$ cat config.mk
export PLATFORM = ihp-sg13g2
export DESIGN_NAME = debounce_scheduler
export DESIGN_NICKNAME = d
export VERILOG_FILES = /design/src/rtl/debounce_pkg.sv /design/src/rtl/debounce_scheduler_rr_event_arbiter.sv /design/src/rtl/debounce_scheduler.sv
export SDC_FILE = /design/constraint.sdc
export NUM_CORES = 1
export LEC_CHECK = 0
export ABC_AREA = 1
export BUFFER_PORTS_ARGS = -buffer_cell sg13g2_buf_2
export CELL_PAD_IN_SITES_DETAIL_PLACEMENT = 0
export CELL_PAD_IN_SITES_GLOBAL_PLACEMENT = 2
export CORE_ASPECT_RATIO = 0.9
export CORE_MARGIN = 20
export CORE_UTILIZATION = 39
export CTS_CLUSTER_DIAMETER = 150
export DETAILED_ROUTE_END_ITERATION = 10
export PLACE_DENSITY_LB_ADDON = 0.1
export SYNTH_ARGS = -nofsm -noshare
export SYNTH_HDL_FRONTEND = slang
export SYNTH_SLANG_ARGS = --single-unit
$ cat constraint.sdc
create_clock -name clk_in -period 1.8 [get_ports clk_in]
set_input_delay 0.18 -clock clk_in [delete_from_list [all_inputs] [get_ports clk_in]]
set_output_delay 0.18 -clock clk_in [all_outputs]
set_load 0.02 [all_outputs]
$ cat src/rtl/debounce_pkg.sv
// Shared types and constants for the multi-channel debounce scheduler.
package debounce_pkg;

   typedef enum logic {
      IDLE = 1'b0,
      SCAN = 1'b1
   } scan_state_t;

   // Width of the per-channel stability counter.
   localparam int CNT_W = 4;

   // Width of a channel index: at least one bit, even for a single channel.
   function automatic int cw_of(input int n);
      return (n <= 2) ? 1 : $clog2(n);
   endfunction

endpackage

$ cat src/rtl/debounce_scheduler_rr_event_arbiter.sv
// Round-robin selector over the pending-event vector. Purely combinational;
// the search start pointer lives in the caller and is advanced past each grant.
module rr_event_arbiter
   import debounce_pkg::*;
#(
   parameter int  CHANNELS = 4,
   localparam int CW       = cw_of(CHANNELS)
) (
   input  logic [CHANNELS-1:0] pend,
   input  logic [CW-1:0]       search_from,
   input  logic                grant_en,
   output logic [CW-1:0]       grant_idx,
   output logic                found
);

   // First pending channel at or after search_from, wrapping modulo CHANNELS.
   always_comb begin
      int c;
      c         = 0;
      grant_idx = '0;
      found     = 1'b0;
      for (int k = 0; k < CHANNELS; k++) begin
         c = (int'(search_from) + k) % CHANNELS;
         if (!found && grant_en && pend[CW'(c)]) begin
            found     = 1'b1;
            grant_idx = CW'(c);
         end
      end
   end

endmodule

$ cat src/rtl/debounce_scheduler.sv
// Multi-channel debouncer: one shared tick divider and one shared stability
// check, time-multiplexed over all channels. Level changes become per-channel
// pending events that are handed out round-robin on a valid/ready port.
module debounce_scheduler
   import debounce_pkg::*;
#(
   parameter int  CHANNELS     = 4,
   parameter int  DIVIDER      = 10,
   parameter int  STABLE_TICKS = 3,
   localparam int CW           = cw_of(CHANNELS)
) (
   input  logic                clk_in,
   input  logic                reset_n,
   input  logic [CHANNELS-1:0] signal_in,
   output logic [CHANNELS-1:0] level_out,
   output logic                tick_out,
   output logic                event_valid,
   input  logic                event_ready,
   output logic [CW-1:0]       event_chan,
   output logic                event_rise,
   output logic                overrun_out
);

   localparam int DIV_W = $clog2(DIVIDER);

   // A scan takes CHANNELS cycles and must finish before the next tick.
   if (DIVIDER < CHANNELS + 1) begin : g_bad_divider
      $error("debounce_scheduler: DIVIDER must be at least CHANNELS+1");
   end
   if (CHANNELS < 1 || CHANNELS > 16) begin : g_bad_channels
      $error("debounce_scheduler: CHANNELS must be in 1..16");
   end
   if (STABLE_TICKS < 1 || STABLE_TICKS > 15) begin : g_bad_stable
      $error("debounce_scheduler: STABLE_TICKS must be in 1..15");
   end

   logic [DIV_W-1:0]    div_cnt;
   logic                tick;
   logic [CHANNELS-1:0] sync_p0;
   logic [CHANNELS-1:0] sync_p1;
   scan_state_t         state;
   scan_state_t         state_nxt;
   logic [CW-1:0]       idx;
   logic [CW-1:0]       idx_nxt;
   logic [CNT_W-1:0]    cnt [CHANNELS];
   logic [CHANNELS-1:0] level;
   logic [CHANNELS-1:0] pend;
   logic [CHANNELS-1:0] dir;
   logic [CW-1:0]       rr_ptr;
   logic                load_en;
   logic                found;
   logic [CW-1:0]       grant_idx;
   logic                scan_en;
   logic                differs;
   logic                flip;
   logic [CNT_W-1:0]    cnt_inc;
   logic [CHANNELS-1:0] set_vec;
   logic [CHANNELS-1:0] clr_vec;

   assign tick      = (div_cnt == DIV_W'(DIVIDER - 1));
   assign tick_out  = tick;
   assign level_out = level;

   // Free-running scan divider, 0..DIVIDER-1.
   always_ff @(posedge clk_in or negedge reset_n) begin
      if (!reset_n)  div_cnt <= '0;
      else if (tick) div_cnt <= '0;
      else           div_cnt <= div_cnt + 1'b1;
   end

   // Two-flop synchroniser for the raw pins.
   always_ff @(posedge clk_in or negedge reset_n) begin
      if (!reset_n) begin
         sync_p0 <= '0;
         sync_p1 <= '0;
      end else begin
         sync_p0 <= signal_in;
         sync_p1 <= sync_p0;
      end
   end

   // Scan FSM state and channel index registers.
   always_ff @(posedge clk_in or negedge reset_n) begin
      if (!reset_n) begin
         state <= IDLE;
         idx   <= '0;
      end else begin
         state <= state_nxt;
         idx   <= idx_nxt;
      end
   end

   // Scan FSM next state: a tick starts a sweep of one channel per cycle.
   always_comb begin
      state_nxt = state;
      idx_nxt   = idx;
      case (state)
         IDLE: begin
            if (tick) begin
               state_nxt = SCAN;
               idx_nxt   = '0;
            end
         end
         SCAN: begin
            if (idx == CW'(CHANNELS - 1)) begin
               state_nxt = IDLE;
               idx_nxt   = '0;
            end else begin
               idx_nxt = idx + 1'b1;
            end
         end
         default: begin
            state_nxt = IDLE;
            idx_nxt   = '0;
         end
      endcase
   end

   // Shared stability check for the channel under scan, plus set/clear masks.
   always_comb begin
      scan_en = (state == SCAN);
      differs = (sync_p1[idx] != level[idx]);
      cnt_inc = cnt[idx] + 1'b1;
      flip    = scan_en && differs && (cnt_inc == CNT_W'(STABLE_TICKS));
      set_vec = '0;
      clr_vec = '0;
      if (flip)  set_vec[idx]       = 1'b1;
      if (found) clr_vec[grant_idx] = 1'b1;
   end

   // Per-channel stability counters and debounced levels.
   always_ff @(posedge clk_in or negedge reset_n) begin
      if (!reset_n) begin
         for (int i = 0; i < CHANNELS; i++) cnt[i] <= '0;
         level <= '0;
      end else if (scan_en) begin
         if (!differs) begin
            cnt[idx] <= '0;
         end else if (cnt_inc == CNT_W'(STABLE_TICKS)) begin
            level[idx] <= sync_p1[idx];
            cnt[idx]   <= '0;
         end else begin
            cnt[idx] <= cnt_inc;
         end
      end
   end

   // Pending events: a new flip wins over a same-cycle grant of that channel;
   // a flip on a still-pending, ungranted channel is an overrun.
   always_ff @(posedge clk_in or negedge reset_n) begin
      if (!reset_n) begin
         pend        <= '0;
         dir         <= '0;
         overrun_out <= 1'b0;
      end else begin
         pend <= (pend & ~clr_vec) | set_vec;
         if (flip) dir[idx] <= sync_p1[idx];
         if (flip && pend[idx] && !clr_vec[idx]) overrun_out <= 1'b1;
      end
   end

   assign load_en = !event_valid || event_ready;

   rr_event_arbiter #(
      .CHANNELS (CHANNELS)
   ) u_arb (
      .pend        (pend),
      .search_from (rr_ptr),
      .grant_en    (load_en),
      .grant_idx   (grant_idx),
      .found       (found)
   );

   // Event output register; rr_ptr holds where the next search begins.
   always_ff @(posedge clk_in or negedge reset_n) begin
      if (!reset_n) begin
         event_valid <= 1'b0;
         event_chan  <= '0;
         event_rise  <= 1'b0;
         rr_ptr      <= '0;
      end else if (load_en) begin
         if (found) begin
            event_valid <= 1'b1;
            event_chan  <= grant_idx;
            event_rise  <= dir[grant_idx];
            rr_ptr      <= (grant_idx == CW'(CHANNELS - 1)) ? '0 : grant_idx + 1'b1;
         end else begin
            event_valid <= 1'b0;
         end
      end
   end

endmodule

Yosys cells after proc, flatten, opt, wreduce, memory -nomap -nowiden
Index checks and enable logic that the tools add are counted.

word-level totals
  flip-flop bits (word level) = 50
  input bits = 7
  output and inout bits = 10
  word-level logic and storage cells = 124

cells by class
  add/sub/neg operators = 7
  $lt $le $gt $ge = 10
  equality and inequality tests = 6
  multiplexer cells = 55
  bitwise gates (word level) = 7
  reduce and logical (&&, ||, !) cells = 22

operators by type and width
  kind                                                  count
  two-way mux 16 bit                                    2
  two-way mux 4 bit                                     6
  two-way mux 1 bit                                     22
  binary-select mux 1 bit (select 2 bit)                9
  bitwise AND 16 bit                                    1
  bitwise mux 16 bit                                    1
  < comparator 2 x 4 -> 1 bit (second input constant)   4
  NOT 16 bit                                            1
  logical AND 1 bit                                     14
  two-way mux 2 bit                                     7
  adder 4 x 1 -> 4 bit (second input constant)          2
  binary-select mux 4 bit (select 2 bit)                1
  bitwise mux 4 bit                                     2
  demux 4 bit (select 2 bit)                            1
  adder 2 x 1 -> 2 bit (second input constant)          3
  < comparator 2 x 3 -> 1 bit (second input constant)   2
  zero test 1 bit                                       5
  adder 2 bit (second input constant)                   2
  bitwise AND 4 bit                                     1
  demux 1 bit (select 2 bit)                            2
  equality test 2 bit (second input constant)           2
  equality test 4 x 2 -> 1 bit (second input constant)  1
  equality test 4 bit (second input constant)           1
  >= comparator 2 x 1 -> 1 bit (second input constant)  2
  13 further kinds                                      13

Longest topological paths before layout
Gate-level depths: netlist of run 1.

  word-level depth = 26
  depth in mapped cells = 17
  gate-level depth less buffers = 16

By module
From an unflattened synthesis of run 1, not the netlist that was laid out.

second synthesis, totals
  cells, all modules = 357
  area, all modules = 4770.0 um^2

by module, submodules not included
  module              instances  cells each  area an instance (um^2)  sequential area each (um^2)
  debounce_scheduler  1          307         4354.5                   2253.5
  rr_event_arbiter    1          50          415.5                    0.0

Worst setup path before layout of run 1
No wires, ideal clock.

  kind = reg-to-reg
  start point = reg idx[0]
  end point = reg overrun_out
  library setup time = 116 ps
  data arrival time = 1215 ps
  data required time = 1684 ps
  setup slack = 468 ps
  stages on the path, launching flop included = 13
  buffers on the path = 1
  clock period less this slack = 1332 ps
  cell sequence = dfrbpq_1 > nor2_1 > buf_4 > a22oi_1 > nor2b_1 > xor2_1 > inv_2 > a21oi_1 > and2_1 > nand2_2 > nor2_2 > nand2_1 > nand2_1

between the ends
  cells in the longest elaborated chain, start to end = 9
  elaborated cells between the ends (all ways) = 20
  classes of those cells = 1 x add/sub; 2 x eq/ne; 11 x mux; 1 x bitwise; 5 x reduce/logical

RTL lines
  element                                               line                       text
  from (decl)                                           debounce_scheduler.sv:43   logic [CW-1:0] idx;
  from (signal assigned)                                debounce_scheduler.sv:89   idx <= idx_nxt;
  NOT 2 -> 3 bit (not written as such)                  debounce_scheduler.sv:123  cnt_inc = cnt[idx] + 1'b1;
  binary-select mux 4 bit (select 2 bit)                debounce_scheduler.sv:123
  two-way mux 4 bit (not written as such) (2 in a row)  debounce_scheduler.sv:123
  adder 4 x 1 -> 4 bit                                  debounce_scheduler.sv:123
  equality test 4 x 2 -> 1 bit                          debounce_scheduler.sv:124  flip = scan_en && differs && (cnt_inc == CNT_W'(STABLE_TICKS));
  logical AND 1 bit                                     debounce_scheduler.sv:124
  logical AND 1 bit                                     debounce_scheduler.sv:158  if (flip && pend[idx] && !clr_vec[idx]) overrun_out <= 1'b1;
  logical AND 1 bit *                                   debounce_scheduler.sv:158
  to (signal assigned)                                  debounce_scheduler.sv:154  overrun_out <= 1'b0;
  to (signal assigned)                                  debounce_scheduler.sv:158
  to (decl)                                             debounce_scheduler.sv:21   output logic overrun_out

Every way passes the cells marked *; elsewhere a longest branch is shown, timed or not. The select of a mux whose other input is x is not followed.
A chain may end at the register's enable or synchronous reset.

Worst setup path in the final report of run 1
  start point = reg idx[1]
  end point = reg cnt[9] in the netlist's numbering

between the ends
  cells in the longest elaborated chain, start to end = 9
  elaborated cells between the ends (all ways) = 21
  classes of those cells = 1 x add/sub; 2 x order compare; 2 x eq/ne; 12 x mux; 3 x bitwise; 1 x reduce/logical

RTL lines
  element                                                       line                       text
  branches (longest 8 deep; another with adder 4 x 1 -> 4 bit)  --
  two-way mux 16 bit *                                          debounce_scheduler.sv:137  if (!differs) begin
  to (signal, indexed assignment)                               debounce_scheduler.sv:143  cnt[idx] <= cnt_inc;
  to (decl)                                                     debounce_scheduler.sv:45   logic [CNT_W-1:0] cnt [CHANNELS];

Mark *: on every way between the ends. The select of a mux whose other input is x is not followed.

==> results_dict.tcl, run 1 <==
set metrics [dict create \
    status "complete, no violations" \
    drt_wl_total_mm 7.70 \
    cap_violations 0 \
    clock-sinks 46 \
    worst-endpoint-required_ns 1.89 \
    power.share.sequential 0.532 \
    grt_pass1_wl_mm 12.5 \
    min_to "sync_p0[0]" \
    synth_area_per_cell_sq_um 15.1 \
    cp.depth 10 \
    layout_common_cells "nand2_1 (55), dfrbpq_1 (46), nor2_1 (31)" \
    period_share 0.884 \
    setup_tns_ns 0 \
    grt_usage 0.0527 \
    drive_above_1_share 0.154 \
    die_h_um 140 \
    r2r_slack_ns 0.21 \
    grt_start_max_net_pins 9 \
    end_kind "register" \
    hold_start "signal_in[0]" \
    port_buffers 16 \
    ir_drop_uv 4520 \
    drtIter0Drc 67 \
    cpMostUsedCell "o21ai_1" \
    dp.cells 320 \
    ctsHtreeMaxLevel 3 \
    fin_cells 331 \
    path_cells "inv_4, nor2_2, nand2_1, o21ai_1, nor2b_2, xor2_1, nand2_2, inv_2, nand3b_1, o21ai_1" \
    crit_arrival_ns 1.68 \
    clock_latency_ns 0.24 \
    power_leakage_nw 374 \
    fmax_mhz 628 \
    cts_setup_buffers 0 \
    timing.rr.end "cnt[9]" \
    gp_congestion 0.499 \
    worst_pin_slew_ns 0.301 \
    p_comb_frac 0.334 \
    hold_class "in2reg" \
    num_rows 25 \
    post_drt_via_cell_ratio 5.78 \
    startpoint_type "register" \
    firstDrtPassIters 4 \
    clkPwrFrac 0.134 \
    grt_pass1_vias 2094 \
    cts_buffers 9 \
    critPathSlowestCell "xor2_1" \
    cts_resized 0 \
    skew_ns 0.0120 \
    yosysWarningCount 1 \
    fp.dieArea_sq_um 21200 \
    reg2reg_from "idx[1]" \
    clk_pin_slew_ns 0.05 \
    ys_types 25 \
    critPathKind "reg2reg" \
    start_util 0.415 \
    slowest_delay_ns 0.26 \
    cts_root_buf "buf_4" \
    cts_tree "done" \
    reg2reg_depth 10 \
    setup_violations 0 \
    ios 17 \
    switching_share 0.304 \
    design_area_sq_um 4700 \
    fin_nets 338 \
    post_drt_wl_per_cell_um 23.3 \
    rsz0062_at_grt "no" \
    drv_fanout 0 \
    syn_nets 296 \
    ys_seq_area_frac 0.518 \
    cts_hold_buf 0 \
    p_int_mw 2.14 \
    vias 1913 \
    drc_errors 0 \
    critPathBufInv 2 \
    hold_depth 1 \
    syn_inst 289 \
    synthesis.area_sq_um 4350 \
    grt_antenna_before_repair 0 \
    n_fill_cell 667 \
    slew_viol_final 0 \
    core-area_sq_um 10500 \
    area_delta_synth_final_pct 8.09 \
    dp_hpwl_mm 6.11 \
    gr-total-overflow 0 \
    power_density_nw_per_um2 654 \
    maxSlewHeadroom 0.880 \
    cpLargestDelayFamily "simple AND/OR/NAND/NOR gates" \
    n_antenna_cell 0 \
    place_area_sq_um 4560 \
    finalCriticalPeriod_ns 1.59 \
    die_w_um 151 \
    ys_ff_latch 46 \
    ant_nets 0 \
    p_sw_mw 0.935 \
    tap_cells 0 \
    critPathMaxFanout 8 \
    cts.path.max_buffers 2 \
    hold_viol 0 \
    layout_commonest_cell "nand2_1" \
]
[cell families (layout without fill, tap and decap cells)]
group	after synthesis	in the layout	synth area share
AOI/OAI and AO/OA	47	47	0.104
xor gates and xnor gates	6	6	0.0200
buffers and inverters	37	79	0.0634
DFF	46	46	0.518
and+or+nand+nor	153	153	0.294
[sequential cells by signal, indices dropped and copies added, names as in the netlist, 2 cells and up]
signal,cells
idx,2
level_out,4
rr_ptr,2
pend,4
sync_p0,4
sync_p1,4
div_cnt,4
event_chan,2
cnt,16
[how the worst max path moves through the flow]
stage	end	start
after floorplan	overrun_out	idx[0]
after global placement	pend[1]	idx[0]
after detailed placement	cnt[9]	idx[1]
after CTS	cnt[9]	idx[1]
after global routing	pend[1]	idx[0]
final	cnt[9]	idx[1]
[area by class of cell]
class / count / area (sq um) / share of cell area
clock buffer: 9 / 131 / 0.0278
clock inverter: 2 / 10.9 / 0.00231
inverter: 35 / 216 / 0.0459
multi-input combinational: 206 / 1820 / 0.387
sequential: 46 / 2250 / 0.479
timing repair buffer: 33 / 270 / 0.0575
[worst reg2reg max path, stage delays in order (launching register included)]
cell      delay [ns]
dfrbpq_1        0.23
inv_4           0.04
nor2_2          0.17
nand2_1         0.09
o21ai_1         0.06
nor2b_2         0.10
xor2_1          0.26
nand2_2         0.11
inv_2           0.04
nand3b_1        0.19
o21ai_1         0.15
[layer usage]
metal / global-route usage / wire, um
Metal5: 0 / 0
Metal2: 0.107 / 3470
Metal4: 0 / 42
Metal3: 0.103 / 4190
[synthesized netlist by cell type (all sizes together)]
cell type | n | area, sq um
nand3b | 1 | 12.7
a21o | 2 | 25.4
nand3 | 23 | 209
nor3 | 5 | 45.4
buf | 2 | 59.9
xnor2 | 3 | 43.5
dfrbpq | 46 | 2250
nand2 | 62 | 475
a22oi | 11 | 119
nand4 | 2 | 21.8
o21ai | 18 | 163
xor2 | 3 | 43.5
nor2 | 36 | 279
nand2b | 5 | 50.8
a21oi | 16 | 145
inv | 35 | 216
nor2b | 15 | 151
and2 | 4 | 36.3
[power by group through the flow]
stage	clock network (mW)	registers, mW	logic (mW)
final	0.413	1.64	1.03
after global placement	0	1.66	1.04
after detailed placement	0	1.66	1.03
after CTS	0.429	1.64	1.03
after floorplan	0	1.65	0.804
after global routing	0.465	1.65	1.16
[stage by stage]
stage                     setup slack, ns  hold WS [ns]  total power [mW]  utilization
after global placement              0.203         0.184              2.70        0.435
after CTS                           0.164        0.0212              3.10        0.449
after detailed placement            0.201         0.186              2.69        0.435
after floorplan                     0.468         0.184              2.46            -
final                               0.208        0.0343              3.08        0.449
after global routing              0.00607       0.00352              3.28        0.449
(Power assumes the default switching activity.)
==> run 2, diff against run 1 <==
Settings changed: CAP_MARGIN set to 5, CORE_MARGIN 20 to 24.
==> run 2 against run 1 <==
Net effect: final cell count decreased by 0.60%; utilization decreased by 0.14 points; routed wire length increased by 1.8%; clock power decreased by 3%; sequential share of layout area increased by 0.15 points; register-to-register slack about the same; sequential power about the same; clock skew decreased by 0.0076 ns; die area increased by 11%; global-route usage decreased by 0.46 points; first-iteration DRC count increased by 52%; worst hold slack improved by 0.0024 ns; critical path type unchanged; largest cell class unchanged.
==> results_dict.tcl, run 2 (synthesis results as in run 1) <==
set metrics [dict create \
    ctsHtreeMaxLevel 3 \
    start_util 0.415 \
    cap_violations 0 \
    fin_nets 336 \
    status "complete, no violations" \
    cts_root_buf "buf_4" \
    ant_nets 0 \
    worst-endpoint-required_ns 1.90 \
    power_density_nw_per_um2 658 \
    post_drt_wl_per_cell_um 23.8 \
    cts_resized 0 \
    slowest_delay_ns 0.25 \
    place_area_sq_um 4530 \
    gp_congestion 0.496 \
    min_to "sync_p0[1]" \
    clkPwrFrac 0.130 \
    drtIter0Drc 102 \
    critPathSlowestCell "dfrbpq_1" \
    dr_wl_metal3_mm 4.27 \
    drt-metal2-wl_mm 3.53 \
    routed.top_layer "Metal4" \
    design_area_sq_um 4690 \
    hold_viol 0 \
    wl_metal4_um 45 \
    drive_above_1_share 0.155 \
    drt_wl_total_mm 7.84 \
    n_antenna_cell 0 \
    ios 17 \
    clk_pin_slew_ns 0.05 \
    reg2reg_from "idx[0]" \
    drc_errors 0 \
    gr-total-overflow 0 \
    worstSetupStartpoint "idx[0]" \
    p_sw_mw 0.945 \
    layout_setup_ws_ns 0.196 \
    maxSlewHeadroom 0.888 \
    r2r_slack_ns 0.20 \
    cts_buffers 9 \
    grt_pass1_wl_mm 12.8 \
    die_w_um 159 \
    vias 1966 \
    critPathMaxFanout 8 \
    power_leakage_nw 378 \
    setup_tns_ns 0 \
    finalCriticalPeriod_ns 1.60 \
    hold_slack_ns 0.0367 \
    ir_drop_uv 7140 \
    firstDrtPassIters 4 \
    hold_depth 1 \
    hold_class "in2reg" \
    die_h_um 148 \
    period_share 0.891 \
    area_delta_synth_final_pct 7.76 \
    p_comb_frac 0.338 \
    clock_latency_ns 0.23 \
    grt_antenna_before_repair 0 \
    skew_ns 0.00437 \
    core-area_sq_um 10500 \
    max_flop_register "cnt" \
    hold_start "signal_in[1]" \
    fmax_mhz 623 \
    grt_usage 0.0481 \
    fp.dieArea_sq_um 23600 \
    layout_commonest_cell "nand2_1" \
    port_buffers 16 \
    setup_violations 0 \
    startpoint_type "register" \
    largest_reg_flops 16 \
    layout_common_cells "nand2_1 (55), dfrbpq_1 (46), nor2_1 (31)" \
    grt_start_max_net_pins 9 \
    pre_cts_ws_ns 0.238 \
    cts_tree "done" \
    grt_pass1_vias 2099 \
    num_rows 25 \
    rsz0062_at_grt "no" \
    p_int_mw 2.14 \
    worst_pin_slew_ns 0.280 \
    path_cells "nand2_2, inv_4, buf_1, nand2_1, o21ai_1, nor2b_1, xor2_1, nand2_1, nor2_1, nor2_1, a21oi_1" \
    clock-sinks 46 \
    end_kind "register" \
    cts.path.max_buffers 2 \
    post_drt_via_cell_ratio 5.98 \
    tap_cells 0 \
    slew_viol_final 0 \
    dp.cells 316 \
    crit_arrival_ns 1.71 \
    timing.rr.end "level_out[1]" \
    critPathKind "reg2reg" \
    fin_cells 329 \
    switching_share 0.306 \
    dp_hpwl_mm 6.17 \
    drv_fanout 0 \
    power.share.sequential 0.532 \
    reg2reg_depth 11 \
]
[run 2: changes by cell type in the layout (fill, tap and decap cells not counted), sizes merged]
cell / previous run / this run
buf: 42 / 40
[run 2: power by group through the flow]
| stage | sequential [mW] | clock [mW] | combinational, mW |
|---|---|---|---|
| floorplan | 1.65 | 0 | 0.804 |
| global placement | 1.66 | 0 | 1.04 |
| detailed placement | 1.66 | 0 | 1.02 |
| CTS | 1.64 | 0.416 | 1.02 |
| global route | 1.66 | 0.457 | 1.19 |
| finish | 1.64 | 0.401 | 1.04 |
[run 2: cell type report]
cell class | instances | area, sq um
multi-input cells | 206 | 1820
flip-flops and latches | 46 | 2250
inverters | 35 | 216
clock inverters | 2 | 10.9
clock buffers | 9 | 131
repair buffers | 31 | 256
fillers | 656 | 5790
[run 2: through the flow]
step           total power [mW]   util
4_1_cts                    3.08  0.446
6_report                   3.09  0.447
5_1_grt                    3.30  0.447
2_1_floorplan              2.46      -
3_3_place_gp               2.71  0.433
3_5_place_dp               2.68  0.433
[run 2: worst max-delay path, delay by kind of cell (launching register included)]
kind	cells	cell delay, ns
AOI/OAI and AO/OA	2	0.13
buffers and inverters	2	0.21
and+or+nand+nor	6	0.67
xor gates and xnor gates	1	0.24
DFF	1	0.25
[run 2: worst max path at each step]
stage / endpoint / depth (start not counted)
after floorplan: overrun_out / 12
after global placement: overrun_out / 11
after detailed placement: overrun_out / 14
after CTS: overrun_out / 14
after global routing: overrun_out / 12
final: level_out[1] / 11
[run 2: timing repair]
action,4_1_cts,5_1_grt
hold buffers,0,0
setup buffers,0,2
endpoints found under the setup margin,0,1
[run 2: layer usage]
layer   global-route usage  up-vias
Metal1                   -     1054
Metal2              0.0992      900
Metal3              0.0933       12
Metal4                   0        0
Metal5                   0        -
==> run 3, diff against run 2 <==
Settings changed: CORE_UTILIZATION 39 to 38, SYNTH_HIERARCHICAL set to 1.
==> run 3 against run 2 <==
Net effect: sequential share of layout area fell by 4.1 points; routed wire length rose by 16%; synthesized cell count rose by 24%; combinational power fell by 17%; final cell count rose by 21%; largest cell class unchanged; highest routed layer unchanged.
==> results_dict.tcl, run 3 <==
set metrics [dict create \
    critPathBufInv 1 \
    vias 2282 \
    wl_metal4_um 54 \
    drt_wl_total_mm 9.13 \
    critPathKind "reg2reg" \
    dp_hpwl_mm 7.09 \
    dr_wl_metal3_mm 4.48 \
    syn_inst 357 \
    slew_viol_final 0 \
    skew_ns 0.00899 \
    cap_violations 0 \
    num_rows 27 \
    slowest_delay_ns 0.28 \
    synth_area_per_cell_sq_um 13.4 \
    grt_start_max_net_pins 9 \
    setup_tns_ns 0 \
    grt-busiest-layer "Metal2" \
    tap_cells 0 \
    yosysMostFrequentCell "nand2_1" \
    area_delta_synth_final_pct 7.61 \
    drt-metal2-wl_mm 4.60 \
    maxSlewHeadroom 0.870 \
    ir_drop_uv 10000 \
    port_buffers 16 \
    gr-total-overflow 0 \
    clock_latency_ns 0.24 \
    cts_buffers 9 \
    setup_violations 0 \
    period_share 0.919 \
    clock-sinks 46 \
    worst_pin_slew_ns 0.326 \
    grt_pass1_vias 2380 \
    fp.dieArea_sq_um 25600 \
    die_h_um 154 \
    finalCriticalPeriod_ns 1.65 \
    dp.cells 385 \
    layout_setup_ws_ns 0.145 \
    drtIter0Drc 106 \
    post_drt_via_cell_ratio 5.73 \
    p_sw_mw 0.840 \
    power_leakage_nw 442 \
    ys_ff_latch 46 \
    cpLargestDelayFamily "simple AND/OR/NAND/NOR gates" \
    syn_nets 364 \
    crit_arrival_ns 1.78 \
    die_w_um 166 \
    path_cells "xnor2_1, nand2_2, nand3_1, nand3_1, nor2_2, nand2_1, nand2_1, inv_1, nor3_2, nor2_1, a21oi_1, nand2b_1, nand4_1, nand2b_1" \
    start_util 0.396 \
    status "complete, no violations" \
    synthesis.area_sq_um 4770 \
    fin_cells 398 \
    clk_pin_slew_ns 0.05 \
    synth_common_cells "nand2_1 (115), nor2_1 (53), dfrbpq_1 (46), inv_1 (34), nand3_1 (26)" \
    synth_top_flop_cell "dfrbpq_1" \
    layout_common_cells "nand2_1 (115), nor2_1 (53), dfrbpq_1 (45)" \
    ctsHtreeMaxLevel 3 \
    fin_nets 405 \
    critPathMaxFanout 8 \
    ios 17 \
    fmax_mhz 604 \
    power_density_nw_per_um2 563 \
    clkPwrFrac 0.145 \
    firstDrtPassIters 4 \
    synth.top_cell.area_share 0.472 \
    p_comb_frac 0.298 \
    layout_commonest_cell "nand2_1" \
    drv_fanout 0 \
    n_fill_cell 798 \
    ant_nets 0 \
    drive_above_1_share 0.111 \
    cts_root_buf "buf_4" \
    hold_start "signal_in[3]" \
    globalRoutemetal4Util 0 \
    hold_class "in2reg" \
    drc_errors 0 \
    largest_reg_flops 16 \
    grt_pass1_wl_mm 14.8 \
    critPathSlowestCell "dfrbpq_1" \
    n_antenna_cell 0 \
    worstSetupStartpoint "rr_ptr[1]" \
    p_int_mw 2.05 \
    cts_tree "done" \
    startpoint_type "register" \
    grt_usage 0.0509 \
    ys_types 21 \
    end_kind "register" \
    reg2reg_from "rr_ptr[1]" \
    core-area_sq_um 12100 \
    max_flop_register "cnt" \
    ys_seq_area_frac 0.472 \
    hold_viol 0 \
    synth_top_area_cell "dfrbpq_1" \
    worst-endpoint-required_ns 1.92 \
    power.share.sequential 0.557 \
    gp_congestion 0.490 \
    yosysWarningCount 4 \
    grt_antenna_before_repair 0 \
    post_drt_wl_per_cell_um 22.9 \
    rsz0062_at_grt "no" \
    pre_cts_ws_ns 0.0890 \
    switching_share 0.291 \
    cts.path.max_buffers 2 \
    use_metal2 0.118 \
    synth.area.top_cells "dfrbpq_1 (47%), nand2_1 (17%), nor2_1 (8.1%)" \
    gr-usage-metal3 0.0892 \
]
run 3: cell type report:
class | instances | area (sq um) | share of cell area
clock buffers | 9 | 131 | 0.0255
clock inverters | 2 | 10.9 | 0.00212
inverters | 37 | 218 | 0.0424
multi-input cells | 270 | 2230 | 0.435
flip-flops and latches | 46 | 2260 | 0.439
repair buffers | 34 | 285 | 0.0555
run 3: metal layers:
metal,up-vias,share of wire
Metal3,12,0.49
Metal4,0,0.0059
Metal5,-,0
Metal1,1236,-
Metal2,1034,0.50
run 3: through the flow:
step | hold slack [ns] | power (mW) | utilization | area, sq um
global route | 0.00300 | 3.06 | 0.426 | 5130
global placement | 0.184 | 2.45 | 0.412 | 4960
finish | 0.0318 | 2.89 | 0.426 | 5130
detailed placement | 0.184 | 2.43 | 0.412 | 4960
floorplan | 0.184 | 2.23 | - | 4770
CTS | 0.0157 | 2.86 | 0.424 | 5110
run 3: worst paths after layout:
check | endpoint | depth (start not counted) | slack (ns)
worst max-delay path | overrun_out | 14 | 0.15
worst min-delay path | sync_p0[3] | 1 | 0.03
worst max register to register | overrun_out | 14 | 0.15
worst min register to register | sync_p1[0] | 0 | 0.20
max in group asynchronous | sync_p1[2] | 3 | 1.11
min in group asynchronous | cnt[4] | 2 | 0.38
run 3: cell families after synthesis:
group / Yosys count / share of synthesized area
simple gates: 236 / 0.390
flops: 46 / 0.472
buf+inv: 41 / 0.0616
compound gates: 27 / 0.0536
xor+xnor: 6 / 0.0183
mux: 1 / 0.00380
run 3: worst reg2reg max path: cells and delay by family (launching register included):
kind / cells / stage delay (ns)
compound gates: 1 / 0.07
simple gates: 11 / 0.92
xor+xnor: 1 / 0.18
buf+inv: 1 / 0.09
flops: 1 / 0.28
run 3: power groups by stage:
stage / Combinational (mW) / Sequential [mW] / Clock (mW)
6_report: 0.861 / 1.61 / 0.419
4_1_cts: 0.819 / 1.61 / 0.438
3_3_place_gp: 0.831 / 1.62 / 0
5_1_grt: 0.966 / 1.62 / 0.474
3_5_place_dp: 0.809 / 1.62 / 0
2_1_floorplan: 0.600 / 1.63 / 0
run 3: what timing repair did:
item                                    CTS  global route
endpoints found under the setup margin    0             2
gates resized for setup                   0             3
setup buffers                             0             2
hold buffers                              0             0
